File: config.mk
export PLATFORM = ihp-sg13g2
export DESIGN_NAME = coincidence_engine
export DESIGN_NICKNAME = d
export VERILOG_FILES = /design/src/rtl/coincidence_pkg.sv /design/src/rtl/edge_detector.sv /design/src/rtl/coincidence_engine.sv
export SDC_FILE = /design/constraint.sdc
export NUM_CORES = 1
export LEC_CHECK = 0
export BUFFER_PORTS_ARGS = -buffer_cell sg13g2_buf_2
export CAP_MARGIN = 25
export CORE_MARGIN = 20
export CORE_UTILIZATION = 30
export CTS_CLUSTER_DIAMETER = 60
export DETAILED_ROUTE_END_ITERATION = 8
export PLACE_DENSITY_LB_ADDON = 0.1
export SLEW_MARGIN = 0
export SYNTH_ARGS = -nofsm -noshare
export SYNTH_HDL_FRONTEND = slang
export SYNTH_SLANG_ARGS = --single-unit
File: constraint.sdc
create_clock -name clk -period 1.5 [get_ports clk]
set_input_delay 0.075 -clock clk [delete_from_list [all_inputs] [get_ports clk]]
set_output_delay 0.075 -clock clk [all_outputs]
set_load 0.005 [all_outputs]
File: src/rtl/coincidence_pkg.sv
// Shared types and helpers for the N-channel coincidence engine.
package coincidence_pkg;

    typedef enum logic [1:0] {
        IDLE    = 2'd0,
        WINDOW  = 2'd1,
        HOLDOFF = 2'd2
    } state_e;

    localparam int unsigned MAX_CH = 16;
    localparam int unsigned POP_W  = 5;

    // Number of set bits; narrower channel vectors are zero-extended by the caller.
    function automatic logic [POP_W-1:0] popcount(input logic [MAX_CH-1:0] v);
        logic [POP_W-1:0] n;
        n = '0;
        for (int i = 0; i < MAX_CH; i++) begin
            n = n + POP_W'(v[i]);
        end
        return n;
    endfunction

endpackage

File: src/rtl/edge_detector.sv
// Two-stage level history per channel producing one masked pulse per rising edge.
module edge_detector #(
    parameter int unsigned WIDTH = 4
) (
    input  logic             clk,
    input  logic             rst_n,
    input  logic [WIDTH-1:0] i_level,
    input  logic [WIDTH-1:0] i_mask,
    output logic [WIDTH-1:0] o_edge_c
);

    logic [WIDTH-1:0] r_hit_q;
    logic [WIDTH-1:0] r_hit_prev;

    // History clears to 0 so a level already high at release reads as a fresh edge.
    always_ff @(posedge clk or negedge rst_n) begin
        if (!rst_n) begin
            r_hit_q    <= '0;
            r_hit_prev <= '0;
        end else begin
            r_hit_q    <= i_level;
            r_hit_prev <= r_hit_q;
        end
    end

    assign o_edge_c = r_hit_q & ~r_hit_prev & i_mask;

endmodule

File: src/rtl/coincidence_engine.sv
// Multiplicity coincidence detector: collects channel edges inside a window,
// pulses on acceptance, latches the pattern and suspends for a dead-time.
module coincidence_engine
    import coincidence_pkg::*;
#(
    parameter int unsigned NUM_CH          = 4,
    parameter int unsigned MIN_HITS        = 2,
    parameter int unsigned WINDOW_CYCLES   = 5_000_000,
    parameter int unsigned DEADTIME_CYCLES = 500_000_000,
    parameter int unsigned COUNT_W         = 16
) (
    input  logic               clk,
    input  logic               rst_n,
    input  logic [NUM_CH-1:0]  hit_in,
    input  logic [NUM_CH-1:0]  ch_mask,
    output logic               coincidence_detected,
    output logic [NUM_CH-1:0]  hit_pattern,
    output logic [NUM_CH-1:0]  enable_out,
    output logic               suspended,
    output logic [COUNT_W-1:0] event_count
);

    localparam int unsigned WIN_W = $clog2(WINDOW_CYCLES + 1);
    localparam int unsigned DT_W  = $clog2(DEADTIME_CYCLES + 1);

    state_e            r_state;
    logic [NUM_CH-1:0] r_mask;
    logic [WIN_W-1:0]  r_win_timer;
    logic [DT_W-1:0]   r_dt_timer;

    logic [NUM_CH-1:0] w_edge;
    logic [NUM_CH-1:0] w_new;
    logic [POP_W-1:0]  w_hits;
    logic              w_accept;

    edge_detector #(
        .WIDTH (NUM_CH)
    ) u_edge (
        .clk      (clk),
        .rst_n    (rst_n),
        .i_level  (hit_in),
        .i_mask   (ch_mask),
        .o_edge_c (w_edge)
    );

    // Candidate pattern and multiplicity test; edges never count during dead-time.
    always_comb begin
        w_new    = w_edge;
        if (r_state == WINDOW) begin
            w_new = r_mask | w_edge;
        end
        w_hits   = popcount(MAX_CH'(w_new));
        w_accept = (r_state != HOLDOFF) && (w_hits >= POP_W'(MIN_HITS));
    end

    always_ff @(posedge clk or negedge rst_n) begin
        if (!rst_n) begin
            r_state              <= IDLE;
            r_mask               <= '0;
            r_win_timer          <= '0;
            r_dt_timer           <= '0;
            coincidence_detected <= 1'b0;
            hit_pattern          <= '0;
            suspended            <= 1'b0;
            event_count          <= '0;
        end else begin
            coincidence_detected <= 1'b0;
            if (w_accept) begin
                coincidence_detected <= 1'b1;
                hit_pattern          <= w_new;
                if (event_count != '1) begin
                    event_count <= event_count + COUNT_W'(1);
                end
                r_state     <= HOLDOFF;
                r_dt_timer  <= '0;
                suspended   <= 1'b1;
                r_mask      <= '0;
                r_win_timer <= '0;
            end else begin
                case (r_state)
                    IDLE: begin
                        if (|w_edge) begin
                            r_mask      <= w_edge;
                            r_win_timer <= WIN_W'(1);
                            r_state     <= WINDOW;
                        end
                    end
                    WINDOW: begin
                        // Expiry wins over same-cycle edges: they are dropped, not re-armed.
                        if (r_win_timer == WIN_W'(WINDOW_CYCLES)) begin
                            r_state     <= IDLE;
                            r_mask      <= '0;
                            r_win_timer <= '0;
                        end else begin
                            r_mask      <= w_new;
                            r_win_timer <= r_win_timer + WIN_W'(1);
                        end
                    end
                    HOLDOFF: begin
                        if (r_dt_timer == DT_W'(DEADTIME_CYCLES - 1)) begin
                            r_state    <= IDLE;
                            r_dt_timer <= '0;
                            suspended  <= 1'b0;
                        end else begin
                            r_dt_timer <= r_dt_timer + DT_W'(1);
                        end
                    end
                    default: r_state <= IDLE;
                endcase
            end
        end
    end

    assign enable_out = ch_mask & ~{NUM_CH{suspended}};

endmodule

==> results of run 1 <==
## synth_stat cells (all sizes together)
cell / number
dfrbpq: 88
buf: 56
nand2: 54
o21ai: 47
nand3: 42
nand4: 39
nor2: 34
a21o: 25
inv: 24
nor3: 22
a21oi: 20
and2: 14
and3: 11
nand2b: 11
nor2b: 11
xnor2: 11
and4: 10
nor4: 10
a22oi: 9
nand3b: 9
xor2: 9
or2: 6
or4: 6
or3: 5
a221oi: 4
mux2: 4
## cells by family after synthesis
family / share of synthesized area
buffers and inverters: 0.06891
xor gates and xnor gates: 0.03187
and+or+nand+nor: 0.2994
AOI/OAI and AO/OA: 0.1187
DFF: 0.4732
muxes: 0.007967
## area by class of cell
cell class,count,area (um2),area share
timing repair buffer,144,1281,0.1193
clock inverter,8,43.55,0.004057
clock buffer,17,749.3,0.06981
multi-input combinational,413,4209,0.3922
sequential,88,4318,0.4023
inverter,24,132.5,0.01234
## where the power goes
| group | internal (mW) | switching [mW] | total (mW) |
|---|---|---|---|
| Sequential | 3.06 | 0.00184 | 3.06 |
| Clock | 1.61 | 0.761 | 2.38 |
| Combinational | 0.0345 | 0.0618 | 0.0963 |
## metrics by stage
stage,cells,hold slack [ns],total power [mW]
after global placement,651,0.1665,3.174
final,694,0.1454,5.533
after CTS,681,0.1286,5.583
after detailed placement,651,0.1661,3.175
after global routing,694,0.1546,5.695
after floorplan,581,0.1072,3.114
## routing by layer
metal / track usage / wire, um / up-vias
Metal4: 0 / 333 / 6
Metal5: 0 / 29 / -
Metal3: 0.09816 / 8977 / 77
Metal2: 0.1368 / 9786 / 2077
Metal1: - / - / 2335
## flip-flops by register name, summed over array words and instances (netlist names)
register              cells
r_dt_timer               29
r_win_timer              23
event_count              16
hit_pattern               4
r_mask                    4
u_edge.r_hit_prev         4
u_edge.r_hit_q            4
r_state                   2
coincidence_detected      1
suspended                 1
## worst max path at each step
stage,to,cells after the start,from
5_1_grt,r_dt_timer[23],8,u_edge.r_hit_prev[3]
3_3_place_gp,r_dt_timer[7],8,r_state[1]
2_1_floorplan,r_dt_timer[28],9,r_dt_timer[22]
3_5_place_dp,r_dt_timer[24],8,r_state[0]
6_report,r_dt_timer[23],8,r_state[1]
4_1_cts,r_win_timer[11],9,r_state[0]
## timing repair
| item | 4_1_cts | 5_1_grt |
|---|---|---|
| pin swaps | 1 | 11 |
| hold endpoints to repair | 4 | 0 |
| gates cloned | 0 | 0 |
| setup buffers | 1 | 14 |
| gates resized for setup | 3 | 31 |
| hold buffers | 4 | 0 |
| endpoints found under the setup margin | 27 | 57 |
## critical path, delay by kind of cell, from the launching register on
kind	cells	cell delay (ns)
buffers and inverters	2	0.21
and+or+nand+nor	3	0.47
AOI/OAI and AO/OA	3	0.39
DFF	1	0.20
==> flow_metrics.py, run 1 <==
metrics = {
    "run_status": {
        "status": "finished, violations left",
        "violations": "fanout limit",
    },
    "clocking": {
        "clk_path_buf_depth": 2,
        "htreeDepth": 4,
        "clk_latency_ns": 0.31,
        "root_buffer": "buf_8",
        "clk_pin_slew_ns": 0.03,
        "cts_inserted_buffers": 17,
        "cts_sinks": 88,
        "cts_tree": "built",
    },
    "drt": {
        "firstDrtPassIters": 4,
        "postRouteAntennaNets": 0,
        "drt-initial-drc-count": 166,
        "wire_per_inst_um": 27.56,
        "vias": 4495,
        "via_per_inst": 6.477,
        "drt_wl_total_um": 19130,
        "drc_errors": 0,
    },
    "floorplan": {
        "rows": 45,
        "core-area_um2": 29560,
        "die-width_um": 214.3,
        "fp.dieArea_um2": 45910,
        "floorplan.die.height_um": 214.3,
        "initial_utilization": 0.3082,
        "taps": 0,
        "ios": 36,
    },
    "synthesis": {
        "synthDistinctLibCells": 34,
        "syn_area_um2": 9110,
        "synth_area_per_cell_um2": 15.68,
        "synth_warnings": 1,
        "synth-seq-cells": 88,
        "syn_inst": 581,
        "yosysTopAreaCell": "dfrbpq_1",
        "yosysSeqAreaShare": 0.4732,
        "yosys.area.top_type_share": 0.4732,
        "synth_area_leaders": "dfrbpq_1 (47%), o21ai_1 (4.7%), nand4_1 (4.7%)",
        "syn-num-nets": 591,
    },
    "global_routing": {
        "track_usage": 0.05776,
        "grt_start_max_net_pins": 17,
        "antenna_found_initial": 0,
        "grt_pass1_vias": 4642,
        "grt_pass1_wl_um": 30320,
        "overflow": 0,
    },
    "placement": {
        "portBuffers": 35,
        "dp_slack_ns": -0.04816,
        "place_hpwl_um": 14560,
        "placed_cell_area_um2": 9658,
        "gp_congestion": 0.5087,
    },
    "sta": {
        "max_slew_margin": 0.8575,
        "final-hold-violation-count": 0,
        "rsz0062_at_grt": "yes",
        "tightest_slew_ns": 0.3573,
        "fin_ws_ns": 0.1025,
        "setup_viol": 0,
        "max_freq_ghz": 0.7156,
        "finalClockSkew_ns": 0.02209,
        "fin_tns_setup_ns": 0,
        "min_period_over_period": 0.9317,
        "maxSlewViolCount": 0,
        "drv_fanout": 1,
        "min_period_ns": 1.397,
    },
    "layout": {
        "fillers": 1940,
        "design_area_um2": 10730,
        "mostFrequentLayoutCells": "dfrbpq_1 (84), buf_1 (75), buf_2 (55)",
        "syn2layout_area_growth_pct": 17.83,
        "fin_nets": 698,
        "final_common_cell": "dfrbpq_1",
        "diodes": 0,
        "finish.utilization": 0.3632,
        "final_layout_size_suffix_gt1_frac": 0.1484,
    },
    "hold_path": {
        "min_path_type": "primary input to register",
        "min_to": "r_mask[2]",
        "holdPathStages": 4,
        "hold_start": "ch_mask[2]",
    },
    "worst_setup_path": {
        "crit_type": "register to register",
        "rr_startpoint": "r_state[1]",
        "startpoint_type": "register",
        "critical_path.cell_chain": "nand3b_1 > buf_2 > nand4_1 > a221oi_1 > and2_2 > buf_8 > a21o_1 > a21o_1",
        "slowest_delay_ns": 0.23,
        "worstPathArrival_ns": 1.58,
        "cp-end-kind": "register",
        "slowest_stage": "a221oi_1",
        "r2r_cells": 8,
        "cp_max_fo": 8,
        "crit_required_ns": 1.68,
        "crit_top_cell": "a21o_1",
        "rrSetupSlack_ns": 0.10,
        "r2r-end": "r_dt_timer[23]",
    },
    "power_and_ir_drop": {
        "p_per_area_nw_per_um2": 515.4,
        "p_leak_nw": 1224,
        "ir_drop_uv": 7791,
    },
    "flow_run": {
        "cap_violations": 0,
    },
}
No activity file was read; power rests on OpenSTA's default activity.
==> run 2, diff against run 1 <==
==> constraint.sdc (replaced) <==
create_clock -name clk -period 1.8 [get_ports clk]
set_input_delay 0.09 -clock clk [delete_from_list [all_inputs] [get_ports clk]]
set_output_delay 0.09 -clock clk [all_outputs]
set_load 0.005 [all_outputs]
==> flow_metrics.py, run 2 (synthesized netlist as in run 1, its figures left out) <==
metrics = {
    "run_status": {
        "status": "finished, violations left",
        "violations": "fanout limit",
    },
    "sta": {
        "rsz0062_at_grt": "no",
        "min_period_over_period": 0.8901,
        "fin_tns_setup_ns": 0,
        "finalClockSkew_ns": 0.006703,
        "tightest_slew_ns": 0.3568,
        "max_slew_margin": 0.8577,
        "max_freq_ghz": 0.6242,
        "drv_fanout": 1,
        "fin_ws_ns": 0.1978,
        "min_period_ns": 1.602,
        "setup_viol": 0,
        "hold_ws_ns": 0.06117,
        "maxSlewViolCount": 0,
        "final-hold-violation-count": 0,
    },
    "floorplan": {
        "core-area_um2": 29560,
        "initial_utilization": 0.3082,
        "die-width_um": 214.3,
        "fp.dieArea_um2": 45910,
        "rows": 45,
        "ios": 36,
        "taps": 0,
        "floorplan.die.height_um": 214.3,
    },
    "worst_setup_path": {
        "slowest_stage": "and2_1",
        "cp_max_fo": 8,
        "crit_top_cell": "buf_1",
        "cp_num_cells": 7,
        "crit_type": "register to register",
        "path_delay_family": "buffers and inverters",
        "rr_startpoint": "r_state[1]",
        "critical_path.cell_chain": "buf_1 > nor2b_1 > buf_1 > buf_1 > and2_1 > a21o_1 > a21o_1",
        "worstPathArrival_ns": 1.79,
        "slowest_delay_ns": 0.24,
        "cp-end-kind": "register",
        "crit_required_ns": 1.98,
        "cp_num_buf_inv": 3,
        "startpoint_type": "register",
        "crit_start": "r_state[1]",
        "r2r_cells": 7,
    },
    "global_routing": {
        "grt_pass1_wl_um": 29870,
        "track_usage": 0.05695,
        "grt_start_max_net_pins": 17,
        "overflow": 0,
        "antenna_found_initial": 0,
        "grt_pass1_vias": 4508,
    },
    "placement": {
        "place_hpwl_um": 13980,
        "gp_congestion": 0.5080,
        "portBuffers": 35,
        "dp_slack_ns": 0.1618,
        "placed_cells": 604,
    },
    "clocking": {
        "clk_latency_ns": 0.30,
        "root_buffer": "buf_8",
        "htreeDepth": 4,
        "clk_pin_slew_ns": 0.03,
        "cts_tree": "built",
        "cts_sinks": 88,
        "cts_inserted_buffers": 17,
        "clk_path_buf_depth": 2,
    },
    "layout": {
        "fin_nets": 640,
        "largest_reg_flops": 29,
        "diodes": 0,
        "final_common_cell": "dfrbpq_1",
        "top_register": "r_dt_timer",
        "fillers": 1945,
        "mostFrequentLayoutCells": "dfrbpq_1 (88), nand2_1 (53), o21ai_1 (47)",
        "fin_cells": 636,
        "syn2layout_area_growth_pct": 11.65,
        "largest_registers": "r_dt_timer (29), r_win_timer (23), event_count (16)",
        "final_layout_size_suffix_gt1_frac": 0.1053,
        "finish.utilization": 0.3441,
    },
    "drt": {
        "firstDrtPassIters": 4,
        "drt-initial-drc-count": 203,
        "postRouteAntennaNets": 0,
        "wire_per_inst_um": 29.38,
        "drt_wl_total_um": 18680,
        "via_per_inst": 6.755,
        "drc_errors": 0,
        "vias": 4296,
    },
    "power_and_ir_drop": {
        "p_leak_nw": 1261,
        "p_per_area_nw_per_um2": 454.5,
        "ir_drop_uv": 11320,
    },
    "hold_path": {
        "min_path_type": "primary input to asynchronous set/reset pin",
    },
    "flow_run": {
        "cap_violations": 0,
    },
}
-- run 2: cell types whose count changed in the layout (fill, tap and decap cells not counted), moves of 4 or more --
| cell | before | now |
|---|---|---|
| dfrbpq_2 | 4 | 0 |
| buf_2 | 55 | 39 |
| buf_1 | 75 | 40 |
| buf_4 | 7 | 2 |
| dfrbpq_1 | 84 | 88 |
-- run 2: area by class of cell --
type / instances / area (um2) / area share
flip-flops and latches: 88 / 4311 / 0.4238
clock buffers: 17 / 749.3 / 0.07367
repair buffers: 86 / 762.0 / 0.07492
inverters: 24 / 132.5 / 0.01302
multi-input cells: 413 / 4173 / 0.4103
clock inverters: 8 / 43.55 / 0.004281
-- run 2: repair_timing --
item	4_1_cts	5_1_grt
endpoints found under the hold margin	4	0
setup buffers	0	3
endpoints found under the setup margin	0	6
hold buffers	4	0
resized for setup	0	2
-- run 2: metrics by stage --
step                      instance area (um2)  power [mW]
final                                   10170       4.623
after global routing                    10170       4.741
after CTS                               10150       4.659
after detailed placement                 9288       2.643
after global placement                   9288       2.642
after floorplan                          9110       2.595
-- run 2: metal layers --
metal,vias up,GRT usage,routed length (um)
Metal3,66,0.09718,8891
Metal2,2005,0.1344,9414
Metal1,2219,-,-
Metal5,-,0,13
Metal4,6,0,363
-- run 2: worst paths after layout --
| path | end | slack, ns |
|---|---|---|
| setup / recovery | r_dt_timer[28] | 0.20 |
| hold / removal | r_dt_timer[24] | 0.06 |
| setup reg to reg | r_dt_timer[28] | 0.20 |
| hold reg to reg | u_edge.r_hit_prev[2] | 0.21 |
| max in group asynchronous | r_dt_timer[13] | 1.21 |
| min in group clk | hit_pattern[3] | 0.19 |
-- run 2: power by group --
part           internal, mW  switching [mW]
Combinational        0.0252          0.0503
Sequential             2.55         0.00170
Clock                  1.34           0.653
Total                  3.92           0.705
